The PDK used here is ASAP7 with modified .lib files: the timing, capacitance and power values were changed, while the .lef, .gds and wire RC files are unchanged. All results below are for the modified .lib, and differ from what the original PDK gives.

### src/rtl/uart_cmd_framer.sv
// uart_cmd_framer
//   Turns the raw UART receive byte stream into the 9-bit tagged command
//   stream for the UART-to-APB bridge. The block hunts for SYNC_BYTE and
//   validates the header. It buffers the complete frame and then emits it as
//   one unbroken burst. Header words are {1'b0, H} and data words are {D, 1'b1}.
//   Malformed and timed-out frames are dropped and counted. With the checksum
//   option, frames that fail the checksum are dropped and counted as well.
//
// Optional feature macro: UART_CMD_FRAMER_CHECKSUM_EN
//   defined   : a checksum byte (XOR of H and the payload) follows the
//               payload. It is checked in the CHECK state and never forwarded.
//   undefined : no checksum byte; PAYLOAD goes straight to EMIT.
//
// Parameters
//   TIMEOUT_CYCLES  max idle cycles between bytes of one frame (0 = off)
//   SYNC_BYTE       frame start marker
// Ports
//   clk, rst         single clock, synchronous active-high reset
//   s_axis_*         byte input (tready low only while emitting)
//   m_axis_*         tagged 9-bit output, tlast on final word, tuser = 0
//   busy             high whenever not hunting for SYNC
//   frame_count      frames fully emitted (wraps)
//   drop_count       frames discarded (wraps)
module uart_cmd_framer #(
   parameter int unsigned TIMEOUT_CYCLES = 125000,
   parameter logic [7:0]  SYNC_BYTE      = 8'hA5
) (
   input  logic        clk,
   input  logic        rst,
   input  logic [7:0]  s_axis_tdata,
   input  logic        s_axis_tvalid,
   output logic        s_axis_tready,
   output logic [8:0]  m_axis_tdata,
   output logic        m_axis_tvalid,
   input  logic        m_axis_tready,
   output logic        m_axis_tlast,
   output logic        m_axis_tuser,
   output logic        busy,
   output logic [31:0] frame_count,
   output logic [31:0] drop_count
);

`ifdef UART_CMD_FRAMER_CHECKSUM_EN
   typedef enum logic [2:0] {HUNT, HEADER, PAYLOAD, CHECK, EMIT} state_t;
`else
   typedef enum logic [2:0] {HUNT, HEADER, PAYLOAD, EMIT} state_t;
`endif

   state_t      state;
   state_t      state_nxt;

   // Entry 0 holds the tagged header; entries 1..pay_len hold tagged payload.
   logic [8:0]  frame_buf [0:6];
   logic [2:0]  pay_len;
   logic [2:0]  wr_ptr;
   logic [2:0]  rd_ptr;
   logic [31:0] to_cnt;
`ifdef UART_CMD_FRAMER_CHECKSUM_EN
   logic [7:0]  csum;
`endif

   logic        in_fire;
   logic        out_fire;
   logic        is_sync;
   logic [2:0]  hdr_op;
   logic        hdr_ok;
   logic        waiting;
   logic        timeout_hit;
   logic        drop_evt;
   logic        frame_evt;

   assign in_fire     = s_axis_tvalid && s_axis_tready;
   assign out_fire    = m_axis_tvalid && m_axis_tready;
   assign is_sync     = (s_axis_tdata == SYNC_BYTE);
   assign hdr_op      = s_axis_tdata[3:1];
   assign hdr_ok      = !s_axis_tdata[0] && ((hdr_op == 3'd1) || (hdr_op == 3'd2));
`ifdef UART_CMD_FRAMER_CHECKSUM_EN
   assign waiting     = (state == HEADER) || (state == PAYLOAD) || (state == CHECK);
`else
   assign waiting     = (state == HEADER) || (state == PAYLOAD);
`endif
   assign timeout_hit = (TIMEOUT_CYCLES != 0) && (to_cnt == TIMEOUT_CYCLES);

   always_ff @(posedge clk) begin
      if (rst) state <= HUNT;
      else     state <= state_nxt;
   end

   // An accepted byte always takes priority over a timeout in the same cycle.
   always_comb begin
      state_nxt = state;
      drop_evt  = 1'b0;
      frame_evt = 1'b0;
      case (state)
         HUNT: begin
            if (in_fire && is_sync) state_nxt = HEADER;
         end
         HEADER: begin
            if (in_fire) begin
               if (!is_sync) begin
                  if (hdr_ok) begin
                     state_nxt = PAYLOAD;
                  end else begin
                     drop_evt  = 1'b1;
                     state_nxt = HUNT;
                  end
               end
            end else if (timeout_hit) begin
               drop_evt  = 1'b1;
               state_nxt = HUNT;
            end
         end
         PAYLOAD: begin
            if (in_fire) begin
               if (wr_ptr == pay_len) begin
`ifdef UART_CMD_FRAMER_CHECKSUM_EN
                  state_nxt = CHECK;
`else
                  state_nxt = EMIT;
`endif
               end
            end else if (timeout_hit) begin
               drop_evt  = 1'b1;
               state_nxt = HUNT;
            end
         end
`ifdef UART_CMD_FRAMER_CHECKSUM_EN
         CHECK: begin
            if (in_fire) begin
               if (s_axis_tdata == csum) begin
                  state_nxt = EMIT;
               end else begin
                  drop_evt  = 1'b1;
                  state_nxt = HUNT;
               end
            end else if (timeout_hit) begin
               drop_evt  = 1'b1;
               state_nxt = HUNT;
            end
         end
`endif
         EMIT: begin
            if (out_fire && m_axis_tlast) begin
               frame_evt = 1'b1;
               state_nxt = HUNT;
            end
         end
         default: state_nxt = HUNT;
      endcase
   end

   always_ff @(posedge clk) begin
      if (rst) begin
         frame_buf   <= '{default: '0};
         pay_len     <= '0;
         wr_ptr      <= '0;
         rd_ptr      <= '0;
         to_cnt      <= '0;
         frame_count <= '0;
         drop_count  <= '0;
`ifdef UART_CMD_FRAMER_CHECKSUM_EN
         csum        <= '0;
`endif
      end else begin
         if (drop_evt)  drop_count  <= drop_count + 32'd1;
         if (frame_evt) frame_count <= frame_count + 32'd1;

         // Idle counter: runs only while waiting inside a frame with no byte.
         if (waiting && !in_fire && (state_nxt == state)) to_cnt <= to_cnt + 32'd1;
         else                                             to_cnt <= '0;

         if ((state == HEADER) && in_fire && !is_sync && hdr_ok) begin
            frame_buf[0] <= {1'b0, s_axis_tdata};
            pay_len      <= (hdr_op == 3'd1) ? 3'd6 : 3'd2;
            wr_ptr       <= 3'd1;
`ifdef UART_CMD_FRAMER_CHECKSUM_EN
            csum         <= s_axis_tdata;
`endif
         end

         if ((state == PAYLOAD) && in_fire) begin
            frame_buf[wr_ptr] <= {s_axis_tdata, 1'b1};
            wr_ptr            <= wr_ptr + 3'd1;
`ifdef UART_CMD_FRAMER_CHECKSUM_EN
            csum              <= csum ^ s_axis_tdata;
`endif
         end

         if (state != EMIT)  rd_ptr <= '0;
         else if (out_fire)  rd_ptr <= rd_ptr + 3'd1;
      end
   end

   // Outputs decode straight from registers, so they hold while stalled.
   assign s_axis_tready = (state != EMIT);
   assign busy          = (state != HUNT);
   assign m_axis_tvalid = (state == EMIT);
   assign m_axis_tdata  = m_axis_tvalid ? frame_buf[rd_ptr] : '0;
   assign m_axis_tlast  = m_axis_tvalid && (rd_ptr == pay_len);
   assign m_axis_tuser  = 1'b0;

endmodule

### config.mk
export PLATFORM = asap7
export DESIGN_NAME = uart_cmd_framer
export DESIGN_NICKNAME = d
export VERILOG_FILES = /design/src/rtl/uart_cmd_framer.sv
export SDC_FILE = /design/constraint.sdc
export NUM_CORES = 1
export LEC_CHECK = 0
export ABC_CLOCK_PERIOD_IN_PS = 920
export BUFFER_PORTS_ARGS = -buffer_cell BUFx2_ASAP7_75t_R
export CORE_UTILIZATION = 37
export CORNER = TC
export CTS_CLUSTER_SIZE = 16
export DETAILED_ROUTE_END_ITERATION = 10
export HOLD_SLACK_MARGIN = 10.0
export PLACE_DENSITY = 0.6
export SYNTH_ARGS = -nofsm -noshare
export SYNTH_HDL_FRONTEND = slang
export SYNTH_SLANG_ARGS = --single-unit
export TC_NLDM_LIB_FILES = /design/modified/asap7sc7p5t_AO_RVT_TT_nldm_211120.lib /design/modified/asap7sc7p5t_INVBUF_RVT_TT_nldm_220122.lib /design/modified/asap7sc7p5t_OA_RVT_TT_nldm_211120.lib /design/modified/asap7sc7p5t_SIMPLE_RVT_TT_nldm_211120.lib /design/modified/asap7sc7p5t_SEQ_RVT_TT_nldm_220123.lib
### constraint.sdc
# times in ps, capacitances in fF
create_clock -name clk -period 920 [get_ports clk]
set_input_delay 46 -clock clk [delete_from_list [all_inputs] [get_ports clk]]
set_output_delay 46 -clock clk [all_outputs]
set_load 5 [all_outputs]
### asap7_excerpts/config.mk
# Some lines of asap7/config.mk
# A value set with ?= is a default, which the design's own settings replace.
export DONT_USE_CELLS          = *x1p*_ASAP7* *xp*_ASAP7*
export DONT_USE_CELLS          += SDF* ICG*
export IO_PLACER_H             ?= M4
export IO_PLACER_V             ?= M5
export PLACE_DENSITY ?= 0.60
export MIN_ROUTING_LAYER       ?= M2
export MIN_CLK_ROUTING_LAYER   ?= M4
export MAX_ROUTING_LAYER       ?= M7
### asap7_excerpts/tech.lef
# Some lines of asap7/lef/asap7_tech_1x_201209.lef
LAYER M2
  TYPE ROUTING ;
  DIRECTION HORIZONTAL ;
  WIDTH 0.018 ;
  PITCH 0.045 0.036 ;
END M2
LAYER M3
  TYPE ROUTING ;
  DIRECTION VERTICAL ;
  PITCH 0.036 ;
  WIDTH 0.018 ;
END M3
LAYER M4
  TYPE ROUTING ;
  DIRECTION HORIZONTAL ;
  PITCH 0.048 ;
  WIDTH 0.024 ;
END M4
LAYER M5
  TYPE ROUTING ;
  DIRECTION VERTICAL ;
  PITCH 0.048 ;
  WIDTH 0.024 ;
END M5
LAYER M6
  TYPE ROUTING ;
  DIRECTION HORIZONTAL ;
  PITCH 0.064 ;
  WIDTH 0.032 ;
END M6
LAYER M7
  TYPE ROUTING ;
  DIRECTION VERTICAL ;
  PITCH 0.064 ;
  WIDTH 0.032 ;
  TYPE ROUTING ;
  DIRECTION VERTICAL ;
END M7
# Some lines of asap7/lef/asap7sc7p5t_28_R_1x_220121a.lef
SITE asap7sc7p5t
  CLASS CORE ;
  SIZE 0.054 BY 0.270 ;
END asap7sc7p5t
### asap7_excerpts/setRC.tcl
# Some lines of asap7/setRC.tcl
# Resistance in kohm and capacitance in fF, per um of wire. Final timing uses extracted values instead.
set_layer_rc -layer M2 -resistance 4.62311E-02 -capacitance 1.84542E-01
set_layer_rc -layer M3 -resistance 3.63251E-02 -capacitance 1.53955E-01
set_layer_rc -layer M4 -resistance 2.03083E-02 -capacitance 1.89434E-01
set_layer_rc -layer M5 -resistance 1.93005E-02 -capacitance 1.71593E-01
set_layer_rc -layer M6 -resistance 1.18619E-02 -capacitance 1.76146E-01
set_layer_rc -layer M7 -resistance 1.25311E-02 -capacitance 1.47030E-01
set_wire_rc -signal -resistance 3.23151E-02 -capacitance 1.73323E-01
set_wire_rc -clock -resistance 5.13971E-02 -capacitance 1.44549E-01
### asap7_excerpts/modified/cells.lib
/* modified .lib (not the original values) */
/* An excerpt, not the whole library; the values are the modified ones that the flow read. It holds,
   for a selection of cell families, the type with the most instances after synthesis of run 1. Some
   cells of the worst setup path after synthesis of run 1 are included. Some of that path's arcs
   have their delay table, with only the index points near the path's slews and loads. Of an arc's
   conditions, only those that set its delay on the path are kept. Further tables are examples, with
   their first few index points only. All files have the units and conditions of the first. Other
   cells, attributes and tables are omitted. */
/* /design/modified/asap7sc7p5t_AO_RVT_TT_nldm_211120.lib (modified) */
library (asap7sc7p5t_AO_RVT_TT_nldm_211120) {
  delay_model : table_lookup;
  capacitive_load_unit (1,ff);
  leakage_power_unit : "1pW";
  time_unit : "1ps";
  voltage_unit : "1V";
  nom_voltage : 0.7;
  lu_table_template (delay_template_7x7_x1) {
    variable_1 : input_net_transition;
    variable_2 : total_output_net_capacitance;
  }
  cell (AO21x1_ASAP7_75t_R) {
    area : 0.08748;
    leakage_power () {
      value : 59.4532;
    }
    pin (Y) {
      direction : output;
      function : "(A1 * A2) + (B)";
      timing () {
        related_pin : "A1";
        timing_sense : positive_unate;
        timing_type : combinational;
        cell_rise (delay_template_7x7_x1) {
          index_1 ("5, 10");
          index_2 ("0.72, 1.44, 2.88");
          values ( \
            "9.59224, 11.475, 14.896", \
            "10.2296, 12.1114, 15.5294" \
          );
        }
      }
    }
    pin (A1) {
      direction : input;
      capacitance : 0.594947;
    }
    pin (A2) {
      direction : input;
      capacitance : 0.609921;
    }
    pin (B) {
      direction : input;
      capacitance : 0.610689;
    }
  }
}
/* /design/modified/asap7sc7p5t_INVBUF_RVT_TT_nldm_220122.lib (modified) */
library (asap7sc7p5t_INVBUF_RVT_TT_nldm_211120) {
  lu_table_template (delay_template_7x7_x1) {
    variable_1 : input_net_transition;
    variable_2 : total_output_net_capacitance;
  }
  cell (BUFx2_ASAP7_75t_R) {
    area : 0.0729;
    leakage_power () {
      value : 61.3917;
    }
    pin (Y) {
      direction : output;
      function : "A";
    }
    pin (A) {
      direction : input;
      capacitance : 0.657163;
    }
  }
  cell (BUFx6f_ASAP7_75t_R) {
    area : 0.1458;
    pin (Y) {
      direction : output;
      function : "A";
      timing () {
        related_pin : "A";
        timing_sense : positive_unate;
        timing_type : combinational;
        cell_fall (delay_template_7x7_x1) {
          index_1 ("5, 10, 20");
          index_2 ("2.88, 5.76, 11.52, 23.04");
          values ( \
            "16.1729, 18.4664, 22.3014, 29.1468", \
            "18.0395, 20.3349, 24.1777, 31.0336", \
            "21.6856, 23.9485, 27.7916, 34.6312" \
          );
        }
      }
    }
    pin (A) {
      direction : input;
      capacitance : 1.47953;
    }
  }
  cell (INVx1_ASAP7_75t_R) {
    area : 0.04374;
    leakage_power () {
      value : 24.0446;
    }
    pin (Y) {
      direction : output;
      function : "!A";
      timing () {
        related_pin : "A";
        timing_sense : negative_unate;
        timing_type : combinational;
        cell_rise (delay_template_7x7_x1) {
          index_1 ("5, 10");
          index_2 ("0.72, 1.44");
          values ( \
            "6.49272, 9.25077", \
            "8.1774, 10.9189" \
          );
        }
      }
    }
    pin (A) {
      direction : input;
      capacitance : 0.855501;
    }
  }
}
/* /design/modified/asap7sc7p5t_OA_RVT_TT_nldm_211120.lib (modified) */
library (asap7sc7p5t_OA_RVT_TT_nldm_211120) {
  lu_table_template (delay_template_7x7_x1) {
    variable_1 : input_net_transition;
    variable_2 : total_output_net_capacitance;
  }
  power_lut_template (power_template_7x7_x1) {
    variable_1 : input_transition_time;
    variable_2 : total_output_net_capacitance;
  }
  cell (OA211x2_ASAP7_75t_R) {
    area : 0.11664;
    leakage_power () {
      value : 69.7162;
    }
    pin (Y) {
      direction : output;
      function : "(A1 * B * C) + (A2 * B * C)";
      timing () {
        related_pin : "A1";
        timing_sense : positive_unate;
        timing_type : combinational;
        cell_rise (delay_template_7x7_x1) {
          index_1 ("5, 10");
          index_2 ("1.44, 2.88");
          values ( \
            "21.3603, 24.7597", \
            "22.5044, 25.9081" \
          );
        }
      }
      internal_power () {
        related_pin : "C";
        when : "(!A1 * A2 * B)";
        rise_power (power_template_7x7_x1) {
          index_1 ("5, 10");
          index_2 ("1.44, 2.88");
          values ( \
            "0.158732, 0.163946", \
            "0.15707, 0.162401" \
          );
        }
      }
    }
    pin (A1) {
      direction : input;
      capacitance : 0.600353;
    }
    pin (A2) {
      direction : input;
      capacitance : 0.635797;
    }
    pin (B) {
      direction : input;
      capacitance : 0.484389;
    }
    pin (C) {
      direction : input;
      capacitance : 0.497478;
    }
  }
}
/* /design/modified/asap7sc7p5t_SIMPLE_RVT_TT_nldm_211120.lib (modified) */
library (asap7sc7p5t_SIMPLE_RVT_TT_nldm_211120) {
  lu_table_template (delay_template_7x7_x1) {
    variable_1 : input_net_transition;
    variable_2 : total_output_net_capacitance;
  }
  power_lut_template (power_template_7x7_x1) {
    variable_1 : input_transition_time;
    variable_2 : total_output_net_capacitance;
  }
  cell (AND2x4_ASAP7_75t_R) {
    area : 0.1458;
    pin (Y) {
      direction : output;
      function : "(A * B)";
      timing () {
        related_pin : "B";
        timing_sense : positive_unate;
        timing_type : combinational;
        cell_rise (delay_template_7x7_x1) {
          index_1 ("10, 20, 40");
          index_2 ("2.88, 5.76");
          values ( \
            "19.9771, 23.5215", \
            "23.1433, 26.6787", \
            "27.9899, 31.6138" \
          );
        }
      }
    }
    pin (A) {
      direction : input;
      capacitance : 1.18647;
    }
    pin (B) {
      direction : input;
      capacitance : 1.14424;
    }
  }
  cell (AND3x1_ASAP7_75t_R) {
    area : 0.08748;
    leakage_power () {
      value : 75.57;
    }
    pin (Y) {
      direction : output;
      function : "(A * B * C)";
    }
    pin (A) {
      direction : input;
      capacitance : 0.684116;
    }
    pin (B) {
      direction : input;
      capacitance : 0.641497;
    }
    pin (C) {
      direction : input;
      capacitance : 0.640656;
    }
  }
  cell (NAND2x1_ASAP7_75t_R) {
    area : 0.08748;
    leakage_power () {
      value : 44.7054;
    }
    pin (Y) {
      direction : output;
      function : "(!A) + (!B)";
      timing () {
        related_pin : "A";
        timing_sense : negative_unate;
        timing_type : combinational;
        cell_rise (delay_template_7x7_x1) {
          index_1 ("5, 10");
          index_2 ("0.72, 1.44, 2.88");
          values ( \
            "6.84889, 8.80526, 12.621", \
            "7.98105, 10.0016, 13.8047" \
          );
        }
      }
      internal_power () {
        related_pin : "B";
        rise_power (power_template_7x7_x1) {
          index_1 ("5, 10");
          index_2 ("0.72, 1.44");
          values ( \
            "0.0930696, 0.0967718", \
            "0.0894082, 0.0923088" \
          );
        }
      }
    }
    pin (A) {
      direction : input;
      capacitance : 1.12881;
    }
    pin (B) {
      direction : input;
      capacitance : 1.12898;
    }
  }
  cell (NOR2x1_ASAP7_75t_R) {
    area : 0.08748;
    leakage_power () {
      value : 45.9552;
    }
    pin (Y) {
      direction : output;
      function : "(!A * !B)";
      timing () {
        related_pin : "A";
        timing_sense : negative_unate;
        timing_type : combinational;
        cell_rise (delay_template_7x7_x1) {
          index_1 ("5, 10");
          index_2 ("0.72, 1.44, 2.88");
          values ( \
            "8.45149, 11.0064, 16.0395", \
            "9.82071, 12.3957, 17.455" \
          );
        }
      }
    }
    pin (A) {
      direction : input;
      capacitance : 1.17159;
    }
    pin (B) {
      direction : input;
      capacitance : 1.1901;
    }
  }
  cell (OR2x2_ASAP7_75t_R) {
    area : 0.08748;
    pin (Y) {
      direction : output;
      function : "(A) + (B)";
      timing () {
        related_pin : "B";
        timing_sense : positive_unate;
        timing_type : combinational;
        cell_fall (delay_template_7x7_x1) {
          index_1 ("10, 20, 40");
          index_2 ("1.44, 2.88, 5.76");
          values ( \
            "16.1461, 18.4401, 22.2553", \
            "18.3055, 20.5999, 24.4184", \
            "22.2883, 24.6171, 28.455" \
          );
        }
      }
    }
    pin (A) {
      direction : input;
      capacitance : 0.592859;
    }
    pin (B) {
      direction : input;
      capacitance : 0.609294;
    }
  }
  cell (OR3x1_ASAP7_75t_R) {
    area : 0.08748;
    leakage_power () {
      value : 34.5753;
    }
    pin (Y) {
      direction : output;
      function : "(A) + (B) + (C)";
    }
    pin (A) {
      direction : input;
      capacitance : 0.692066;
    }
    pin (B) {
      direction : input;
      capacitance : 0.647083;
    }
    pin (C) {
      direction : input;
      capacitance : 0.647417;
    }
  }
  cell (TIELOx1_ASAP7_75t_R) {
    area : 0.04374;
    leakage_power () {
      value : 0.92713;
    }
    pin (L) {
      direction : output;
      function : "0";
    }
  }
  cell (XNOR2x1_ASAP7_75t_R) {
    area : 0.17496;
    pin (Y) {
      direction : output;
      function : "(A * B) + (!A * !B)";
      timing () {
        related_pin : "B";
        timing_sense : negative_unate;
        timing_type : combinational;
        when : "!A";
        cell_rise (delay_template_7x7_x1) {
          index_1 ("5, 10, 20, 40");
          index_2 ("0.72, 1.44");
          values ( \
            "10.2254, 13.1676", \
            "11.6178, 14.5726", \
            "14.1129, 17.2697", \
            "17.7211, 21.4704" \
          );
        }
      }
    }
    pin (A) {
      direction : input;
      capacitance : 2.09699;
    }
    pin (B) {
      direction : input;
      capacitance : 2.09256;
    }
  }
  cell (XNOR2x2_ASAP7_75t_R) {
    area : 0.16038;
    leakage_power () {
      value : 113.538;
    }
    pin (Y) {
      direction : output;
      function : "(A * B) + (!A * !B)";
    }
    pin (A) {
      direction : input;
      capacitance : 1.34226;
    }
    pin (B) {
      direction : input;
      capacitance : 1.29768;
    }
  }
}
/* /design/modified/asap7sc7p5t_SEQ_RVT_TT_nldm_220123.lib (modified) */
library (asap7sc7p5t_SEQ_RVT_TT_nldm_220123) {
  lu_table_template (delay_template_7x7) {
    variable_1 : input_net_transition;
    variable_2 : total_output_net_capacitance;
  }
  power_lut_template (passive_power_template_7x1) {
    variable_1 : input_transition_time;
  }
  cell (DFFHQNx1_ASAP7_75t_R) {
    area : 0.2916;
    leakage_power () {
      value : 170.005;
    }
    pin (QN) {
      direction : output;
      function : "IQN";
      timing () {
        related_pin : "CLK";
        timing_sense : non_unate;
        timing_type : rising_edge;
        cell_fall (delay_template_7x7) {
          index_1 ("5, 10");
          index_2 ("1.44, 2.88, 5.76");
          values ( \
            "32.4026, 37.7247, 45.6776", \
            "33.5146, 38.8372, 46.7903" \
          );
        }
      }
    }
    pin (CLK) {
      direction : input;
      capacitance : 0.526957;
      internal_power () {
        when : "(!D * !QN)";
        fall_power (passive_power_template_7x1) {
          index_1 ("5, 10, 20");
          values ( \
            "0.321349, 0.319427, 0.316123" \
          );
        }
      }
    }
    pin (D) {
      direction : input;
      capacitance : 0.620292;
    }
    ff (IQN,IQNN) {
      clocked_on : "CLK";
      next_state : "!D";
    }
  }
}
# results with the modified .lib
The excerpt's cells in the synthesized netlist of run 1

Instances and area:

| cell                          | count | area (um^2) |
|---|---|---|
| DFFHQNx1                      | 169   | 49.280 |
| NAND2x1                       | 121   | 10.585 |
| INVx1                         | 121   | 5.293 |
| OA211x2                       | 80    | 9.331 |
| AND3x1                        | 63    | 5.511 |
| OR3x1                         | 61    | 5.336 |
| BUFx2                         | 57    | 4.155 |
| AO21x1                        | 28    | 2.449 |
| OR2x2                         | 27    | 2.362 |
| XNOR2x2                       | 22    | 3.528 |
| NOR2x1                        | 19    | 1.662 |
| XNOR2x1                       | 5     | 0.875 |
| BUFx6f                        | 4     | 0.583 |
| AND2x4                        | 1     | 0.146 |
| TIELOx1                       | 1     | 0.044 |
| types not in the excerpt (19) | 181   | 20.295 |
| total                         | 960   | 121.437 |

Cell delays on the worst setup path before layout of run 1

OpenSTA, ideal clock, no wires.

Path type: register to register
Clock arrival at the launching flip-flop: 0.0 ps

Arcs:

| cell     | pins      | edge in and out | input slew (ps) | fanout | load capacitance (fF) | arc delay (ps) | arrival at the output (ps) |
|---|---|---|---|---|---|---|---|
| DFFHQNx1 | CLK -> QN | rise -> fall    | 0.0             | 1      | 1.48                  | 31.4           | 31.4 |
| BUFx6f   | A -> Y    | fall -> fall    | 16.1            | 8      | 6.88                  | 23.3           | 54.7 |
| OR2x2    | B -> Y    | fall -> fall    | 12.8            | 1      | 1.48                  | 16.8           | 71.6 |
| BUFx6f   | A -> Y    | fall -> fall    | 7.6             | 4      | 6.99                  | 20.3           | 91.8 |
| OR5x2    | C -> Y    | fall -> fall    | 12.9            | 7      | 4.79                  | 43.9           | 135.8 |
| OR5x1    | C -> Y    | fall -> fall    | 21.8            | 1      | 1.48                  | 34.3           | 170.1 |
| BUFx6f   | A -> Y    | fall -> fall    | 14.7            | 9      | 6.83                  | 22.7           | 192.8 |
| OR4x1    | D -> Y    | fall -> fall    | 12.8            | 1      | 1.48                  | 28.4           | 221.3 |
| BUFx6f   | A -> Y    | fall -> fall    | 13.1            | 8      | 6.68                  | 22.1           | 243.3 |
| OR4x2    | D -> Y    | fall -> fall    | 12.6            | 1      | 2.09                  | 32.9           | 276.2 |
| XNOR2x1  | B -> Y    | fall -> rise    | 13.2            | 1      | 1.14                  | 14.2           | 290.4 |
| AND2x4   | B -> Y    | rise -> rise    | 26.9            | 1      | 0.62                  | 22.0           | 312.4 |

Data arrival time: 312.4 ps
Data required time: 910.1 ps
Path slack: 597.7 ps

# results with the modified .lib
==> impl_metrics.yaml, run 1 <==
status:
  outcome: "finished clean"
place:
  port_buffers: 88
  place_congestion: 0.5354
  dp_cells: 1122
  hpwlAfterDp_um: 1609
synth:
  ys_types: 34
  synth_top_cell_by_area: "DFFHQNx1"
  ys_seq_area_share_pct: 40.58
  syn_area_per_cell_um2: 0.1265
  synth.net_count: 972
  yosysWarnings: 1
  ys.flop_type: "DFFHQNx1"
  synth_cells: 960
  yosys-top-cells-area: "DFFHQNx1 41%, NAND2x1 8.7%, OA211x2 7.7%"
  synth_commonest_cells: "169 x DFFHQNx1, 121 x INVx1, 121 x NAND2x1"
  ys_ff_latch: 169
  yosysMostFrequentCell: "DFFHQNx1"
  yosysTopAreaCellShare_pct: 40.58
  synthesis.area_um2: 121.4
  synthArstFlopShare_pct: 0
worst_hold_path:
  hold_depth: 5
  hold_class: "primary input to register"
  min_to: "rd_ptr[0]"
  worstHoldStart: "m_axis_tready"
sta:
  rsz0062_at_grt: "false"
  fin_worst_hold_slack_ps: 12.89
  maxSlewViolCount: 0
  hold_viol: 0
  skew_ps: 6.956
  period_needed_ps: 496.1
  finalCritPeriodShare_pct: 53.92
  timing.slew.headroom_pct: 41.02
  max_freq_ghz: 2.016
  worst_slew_pin_slew_ps: 188.7
  setup_violations: 0
  tns_ps: 0
global_routing:
  grt_overflow: 0
  grt_pass1_vias: 7551
  grt_max_degree: 58
  track_usage_pct: 7.188
  grt_pass1_wl_um: 3798
route:
  drt_pre_antenna_iters: 4
  m3_length_um: 1152
  drc: 0
  drtIter0Drc: 233
  drt-total-wl_um: 2414
  m2_length_um: 1053
  final_antenna_net_count: 0
  wl_m4_um: 137
  wire_per_inst_um: 2.060
  vias: 8354
  viasPerCell: 7.128
clock_tree:
  clkSinkCount: 169
  cts_resized: 0
  cts_tree: "done"
  post-cts-setup-buffers: 0
  cts_buffers: 17
  clock_latency_ps: 95
  hold_buffers: 17
  cts_root_buffer: "BUFx4"
  clkTransAtPathRegs_ps: 19
  clk_path_buf_depth: 2
  h-tree-depth: 4
power_and_ir_drop:
  ir_worst_vdd_mv: 1.215
  p_total_mw: 0.2973
  p_leak_nw: 74.34
  powerDensity_nw_per_um2: 2232
cells_and_area:
  synthToLayoutAreaGrowth_pct: 9.701
  final_core_util_pct: 41.33
  layout-drive-gt1-share_pct: 32.50
  final-instance-count-excl-fill: 1172
  nNetsFinal: 1039
  n_antenna_cell: 0
floorplanning:
  rows: 66
  chipHeight_um: 20.12
  coreArea_um2: 322.4
  dieArea_um2: 404.7
  start_util_pct: 37.67
  die_x_um: 20.12
  io_pins: 90
critical_path:
  reg2reg_from: "rd_ptr[1]"
  rr_endpoint: "frame_count[29]"
  crit_type: "register to output port"
  cp_data_required_time_ps: 874
  end_kind: "output port"
  cp-startpoint: "rd_ptr[1]"
  r2r_slack_ps: 543
  arrival_ps: 450
  cp_max_fo: 22
  r2r_cells: 7
  cp-start-kind: "register"
job:
  cap_violations: 0
## worst max-delay path by stage
stage,endpoint,slack (ps),cells after the start
CTS,m_axis_tdata[0],426,5
global placement,drop_count[31],500,6
global route,m_axis_tdata[0],408,5
detailed placement,drop_count[31],505,6
floorplan,frame_count[29],598,11
finish,m_axis_tdata[0],424,5
## metal layers
layer,vias up,part of all wire [%],GRT usage [%]
M1,3367,-,-
M5,0,2.9,1.960
M7,-,0,0
M2,4578,44,17.51
M3,340,48,13.73
M4,69,5.7,1.898
M6,0,0,0
## final cells by class
class	instances	area, um2
clock buffers	17	3.368
inverters	122	5.380
repair buffers	109	7.990
flip-flops and latches	169	49.28
multi-input cells	607	62.02
well taps	132	3.849
tie cells	1	0.04374
clock inverters	15	1.283
fillers	1660	189.1
## where the power goes
group	internal (mW)	switching, mW	total [mW]	leakage [nW]
clock	0.0635	0.104	0.167	2.96
combinational	0.00183	0.00698	0.00886	44.1
sequential	0.121	0.0000601	0.121	27.3
## stage by stage
| stage | setup WS, ps | instance area, um2 |
|---|---|---|
| floorplan | 597.7 | 121.4 |
| CTS | 426.1 | 133.1 |
| finish | 423.9 | 133.2 |
| global placement | 499.9 | 127.3 |
| detailed placement | 504.8 | 127.3 |
| global route | 408.0 | 133.2 |
## cell families after synthesis
kind of cell	Yosys count	synth area share (%)
simple gates	388	29.06
buf+inv	183	8.308
xor+xnor	39	5.211
flops	169	40.58
other cells	1	0.03602
compound gates	180	16.81
## state kept, by name, indices dropped and copies added, names as in the netlist
| name | flops |
|---|---|
| frame_count | 32 |
| frame_buf | 63 |
| pay_len | 2 |
| wr_ptr | 3 |
| state | 2 |
| drop_count | 32 |
| to_cnt | 32 |
| rd_ptr | 3 |
## critical path: stages, from the launching register on
cell      delay [ps]
DFFHQNx1          96
INVx1            110
OA211x2           65
OR3x1             20
OA211x2           30
BUFx2             29
## cell usage in the layout (no fill, tap or decap), types with 2 or more instances in the layout
cell type,count
BUFx3,3
AND3x1,63
BUFx10,16
AND5x1,2
OAI21x1,26
NAND2x1,121
INVx1,120
XNOR2x1,5
AO32x1,9
AOI21x1,20
INVx5,6
OR5x1,10
XOR2x2,12
AO21x1,28
NAND3x1,2
BUFx2,106
OR2x2,27
DFFHQNx1,169
INVx2,4
NOR2x1,19
OA211x2,80
AND2x2,36
AOI211x1,3
XNOR2x2,22
OA21x2,12
AND4x1,12
INVx3,5
OR3x1,61
OR4x1,30
(Power assumes the default switching activity.)
==> run 2, diff against run 1 <==
- ABC_CLOCK_PERIOD_IN_PS: 920 -> 510
- clock period: 920 -> 510 ps (I/O delays scaled with it)
# results with the modified .lib
==> run 2 against run 1 <==
Compared with the run above: non-clock buffer count up 17; critical path depth unchanged; hold slack better by 0.19 ps; first-iteration DRC count up 10%; clock skew about the same; clock-buffer cell count up 4; global-route usage up 0.19 points; sequential power up 81%.
==> impl_metrics.yaml, run 2 (same netlist as run 1, synthesis figures left out) <==
sta:
  setup_violations: 0
  hold_viol: 0
  skew_ps: 6.946
  timing.slew.headroom_pct: 38.82
  worst_slew_pin_slew_ps: 195.8
  tns_ps: 0
  rsz0062_at_grt: "false"
  fin_worst_hold_slack_ps: 13.08
  finalCritPeriodShare_pct: 88.43
  maxSlewViolCount: 0
  max_freq_ghz: 2.217
  period_needed_ps: 451.0
cells_and_area:
  layout_common_cells: "169 x DFFHQNx1, 124 x BUFx2, 121 x NAND2x1"
  largest_register: "frame_buf"
  synthToLayoutAreaGrowth_pct: 10.72
  final_common_cell: "DFFHQNx1"
  nNetsFinal: 1056
  largest_register_ffs: 63
  n_antenna_cell: 0
  layout-drive-gt1-share_pct: 33.52
clock_tree:
  clock_latency_ps: 95
  clkTransAtPathRegs_ps: 20
  clk_path_buf_depth: 2
  clkSinkCount: 169
  cts_buffers: 17
  cts_tree: "done"
  h-tree-depth: 4
  cts_resized: 0
  cts_root_buffer: "BUFx4"
route:
  m2_length_um: 1045
  drtIter0Drc: 257
  drt_pre_antenna_iters: 4
  wl_m4_um: 159
  vias: 8567
  m3_length_um: 1215
  viasPerCell: 7.211
  final_antenna_net_count: 0
  drt-total-wl_um: 2479
  drc: 0
  wire_per_inst_um: 2.087
floorplanning:
  dieArea_um2: 404.7
  start_util_pct: 37.67
  io_pins: 90
  rows: 66
  die_x_um: 20.12
  chipHeight_um: 20.12
  coreArea_um2: 322.4
power_and_ir_drop:
  powerDensity_nw_per_um2: 3938
  p_leak_nw: 75.01
  ir_worst_vdd_mv: 2.122
worst_hold_path:
  hold_class: "primary input to register"
place:
  place_congestion: 0.5391
  port_buffers: 88
  hpwlAfterDp_um: 1672
critical_path:
  cp-start-kind: "register"
  end_kind: "output port"
  cp_max_fo: 22
  cp_cell_sequence: "INVx1 > OA211x2 > OR3x1 > OA211x2 > BUFx2"
  critPathSlowestCell: "INVx1"
  arrival_ps: 426
  cp_data_required_time_ps: 485
  crit_top_cell: "OA211x2"
  crit_type: "register to output port"
  max_stage_delay_ps: 98
global_routing:
  grt_max_degree: 72
  grt_pass1_wl_um: 3884
  grt_overflow: 0
  grt_pass1_vias: 7809
  track_usage_pct: 7.376
status:
  outcome: "finished clean"
job:
  cap_violations: 0
## run 2: cell types whose count changed in the layout (fill, tap and decap cells not counted), sizes merged
cell	change
BUF	+21
INV	-5
## run 2: report_power, final
group	switching [mW]	internal (mW)
sequential	0.000108	0.219
clock	0.170	0.122
combinational	0.0138	0.00421
total	0.184	0.346
## run 2: area by class of cell
type                    count  area [um2]
fillers                  1611       187.9
repair buffers            126       9.244
clock buffers              21       3.864
inverters                 122       5.380
well taps                 132       3.849
tie cells                   1     0.04374
flip-flops and latches    169       49.28
clock inverters            10      0.7727
multi-input cells         607       62.02
## run 2: repair_timing
item / CTS / global route
hold buffers: 34 / 0
endpoints found under the hold margin: 76 / 0
setup buffers: 0 / 0
## run 2: worst max-delay path, delay by kind of cell, from the launching register on
family / cells / cell delay, ps
AOI/OAI and AO/OA: 2 / 91
and+or+nand+nor: 1 / 20
buffers and inverters: 2 / 126
DFF: 1 / 89
## run 2: final timing paths
path / from / end / slack (ps) / depth (start not counted)
worst max-delay path: rd_ptr[1] / m_axis_tdata[0] / 59 / 5
worst min-delay path: rst / drop_count[29] / 13 / 6
worst max register to register: rd_ptr[1] / frame_count[29] / 146 / 7
worst min register to register: frame_buf[18] / frame_buf[18] / 33 / 1
## run 2: per-layer routing
| layer | GRT usage [%] | vias up | share of wire (%) |
|---|---|---|---|
| M4 | 1.994 | 72 | 6.4 |
| M7 | 0 | - | 0 |
| M3 | 14.55 | 376 | 49 |
| M2 | 17.42 | 4719 | 42 |
| M1 | - | 3400 | - |
| M6 | 0 | 0 | 0 |
| M5 | 1.940 | 0 | 2.4 |
## run 2: metrics by stage
stage / util [%] / area (um2) / setup WS (ps) / power (mW) / cells
3_5_place_dp: 39.50 / 127.3 / 146.3 / 0.2425 / 1123
3_3_place_gp: 39.50 / 127.3 / 148.8 / 0.2425 / 1123
6_report: 41.71 / 134.5 / 58.99 / 0.5295 / 1188
4_1_cts: 41.71 / 134.5 / 57.83 / 0.5338 / 1188
2_1_floorplan: - / 121.4 / 187.7 / 0.2381 / 960
5_1_grt: 41.71 / 134.5 / 41.50 / 0.5443 / 1188
==> run 3, diff against run 2 <==
- ABC_CLOCK_PERIOD_IN_PS: 510 -> 440
- clock period: 510 -> 440 ps (I/O delays scaled with it)
# results with the modified .lib
==> run 3 against run 2 <==
Compared with the run above: clock skew rose by 0.37 ps; flip-flop and latch count unchanged; clock power is 15% higher; combinational power up 13%; worst setup slack worse by 24 ps; core utilization grew 0.23 points; routed wire length is 0.77% lower; register-to-register slack worse by 48 ps; largest cell class unchanged; largest power group unchanged; highest routed layer unchanged.
==> impl_metrics.yaml, run 3 (same netlist as run 1, synthesis figures left out) <==
status:
  outcome: "finished clean"
floorplanning:
  coreArea_um2: 322.4
  chipHeight_um: 20.12
  rows: 66
  start_util_pct: 37.67
  die_x_um: 20.12
  io_pins: 90
  dieArea_um2: 404.7
critical_path:
  cp_cell_sequence: "INVx1 > BUFx6f > OA211x2 > OR3x1 > OA211x2 > BUFx2"
  critPathSlowestCell: "DFFHQNx1"
  cp-start-kind: "register"
  end_kind: "output port"
  crit_family: "buffers and inverters"
  crit_top_cell: "OA211x2"
  cp_data_required_time_ps: 418
  cp_max_fo: 12
  arrival_ps: 383
  crit_type: "register to output port"
  path_buf_inv: 3
  max_stage_delay_ps: 67
route:
  drt-total-wl_um: 2460
  drc: 0
  vias: 8464
  viasPerCell: 7.077
  drtIter0Drc: 197
  final_antenna_net_count: 0
  drt_pre_antenna_iters: 4
  wire_per_inst_um: 2.057
clock_tree:
  hold_buffers: 41
  cts_resized: 0
  clk_path_buf_depth: 2
  h-tree-depth: 4
  post-cts-setup-buffers: 0
  cts_tree: "done"
  clkTransAtPathRegs_ps: 18
  clock_latency_ps: 96
  clkSinkCount: 169
  cts_buffers: 17
  cts_root_buffer: "BUFx4"
place:
  place_congestion: 0.5351
  hpwlAfterDp_um: 1613
  port_buffers: 88
  dp_cells: 1125
  dpl-instance-area_um2: 127.7
sta:
  hold_viol: 0
  timing.slew.headroom_pct: 54.28
  max_freq_ghz: 2.468
  setup_violations: 0
  maxSlewViolCount: 0
  skew_ps: 7.319
  rsz0062_at_grt: "false"
  finalCritPeriodShare_pct: 92.08
  period_needed_ps: 405.2
  worst_slew_pin_slew_ps: 146.3
  fin_worst_hold_slack_ps: 13.72
  tns_ps: 0
cells_and_area:
  final-instance-count-excl-fill: 1196
  final_area_um2: 135.2
  fillers: 1622
  nNetsFinal: 1065
  layout_common_cells: "169 x DFFHQNx1, 129 x BUFx2, 121 x NAND2x1"
  largest_register: "frame_buf"
  synthToLayoutAreaGrowth_pct: 11.33
  n_antenna_cell: 0
  final_core_util_pct: 41.94
  final_common_cell: "DFFHQNx1"
  largest_register_ffs: 63
  layout-drive-gt1-share_pct: 34.02
worst_hold_path:
  hold_class: "primary input to register"
global_routing:
  track_usage_pct: 7.400
  grt_pass1_wl_um: 3904
  grt_pass1_vias: 7834
  grt_max_degree: 80
  grt_overflow: 0
  grt-busiest-layer: "M2"
  grtUsagem2_pct: 17.96
  m3_usage_pct: 14.25
  globalRoutem4Util_pct: 1.908
power_and_ir_drop:
  p_leak_nw: 75.75
  ir_worst_vdd_mv: 2.408
  powerDensity_nw_per_um2: 4510
  pwr-share-seq_pct: 41.7
  intPower_mw: 0.3975
  power_frac_comb_pct: 3.3
  p_switching_mw: 0.2122
  swShare_pct: 34.80
  clkPwrFrac_pct: 55.0
job:
  cap_violations: 0
## run 3: changes by cell type in the layout (fill, tap and decap cells not counted)
cell and delta:
INVx3 -3, BUFx6f +1, BUFx10 +1, INVx4 +2
BUFx2 +5, INVx5 -1, INVx2 +3
## run 3: metal layers
metal,share of wire [%],wire length [um],up-vias
M1,-,-,3416
M2,44,1071,4626
M3,48,1171,352
M4,6.2,153,70
M5,2.6,63,0
M6,0,0,0
M7,0,0,-
## run 3: final cells by class
| class | instances | area [um2] | share of cell area, % |
|---|---|---|---|
| inverters | 122 | 5.380 | 3.979 |
| well taps | 132 | 3.849 | 2.847 |
| flip-flops and latches | 169 | 49.28 | 36.45 |
| clock buffers | 19 | 3.718 | 2.750 |
| multi-input cells | 607 | 62.02 | 45.88 |
| clock inverters | 11 | 0.8019 | 0.5931 |
| tie cells | 1 | 0.04374 | 0.03235 |
| repair buffers | 135 | 10.10 | 7.473 |
## run 3: metrics by stage
stage	setup slack, ps	total power, mW
floorplan	117.7	0.2760
global placement	108.6	0.2807
detailed placement	103.7	0.2806
CTS	32.63	0.6147
global route	19.27	0.6283
finish	34.85	0.6098
## run 3: worst register-to-register path: stages, from the launching register on
cell and delay, ps:
DFFHQNx1 67, XOR2x2 39, OR5x2 48, OR5x1 54, OR4x1 49, OR4x2 38
XNOR2x1 23, AND2x4 19
## run 3: worst paths after layout
path | start | cells after the start | to | slack (ps)
setup / recovery | rd_ptr[1] | 6 | m_axis_tdata[0] | 35
hold / removal | s_axis_tdata[3] | 4 | frame_buf[22] | 14
setup reg to reg | rd_ptr[1] | 7 | frame_count[29] | 98
hold reg to reg | frame_buf[27] | 1 | frame_buf[27] | 33
## run 3: power groups by stage
stage / registers [mW] / clock network [mW] / logic (mW)
CTS: 0.255 / 0.339 / 0.0207
global placement: 0.264 / 0 / 0.0167
global route: 0.254 / 0.353 / 0.0217
finish: 0.254 / 0.335 / 0.0204
detailed placement: 0.264 / 0 / 0.0166
floorplan: 0.264 / 0 / 0.0121
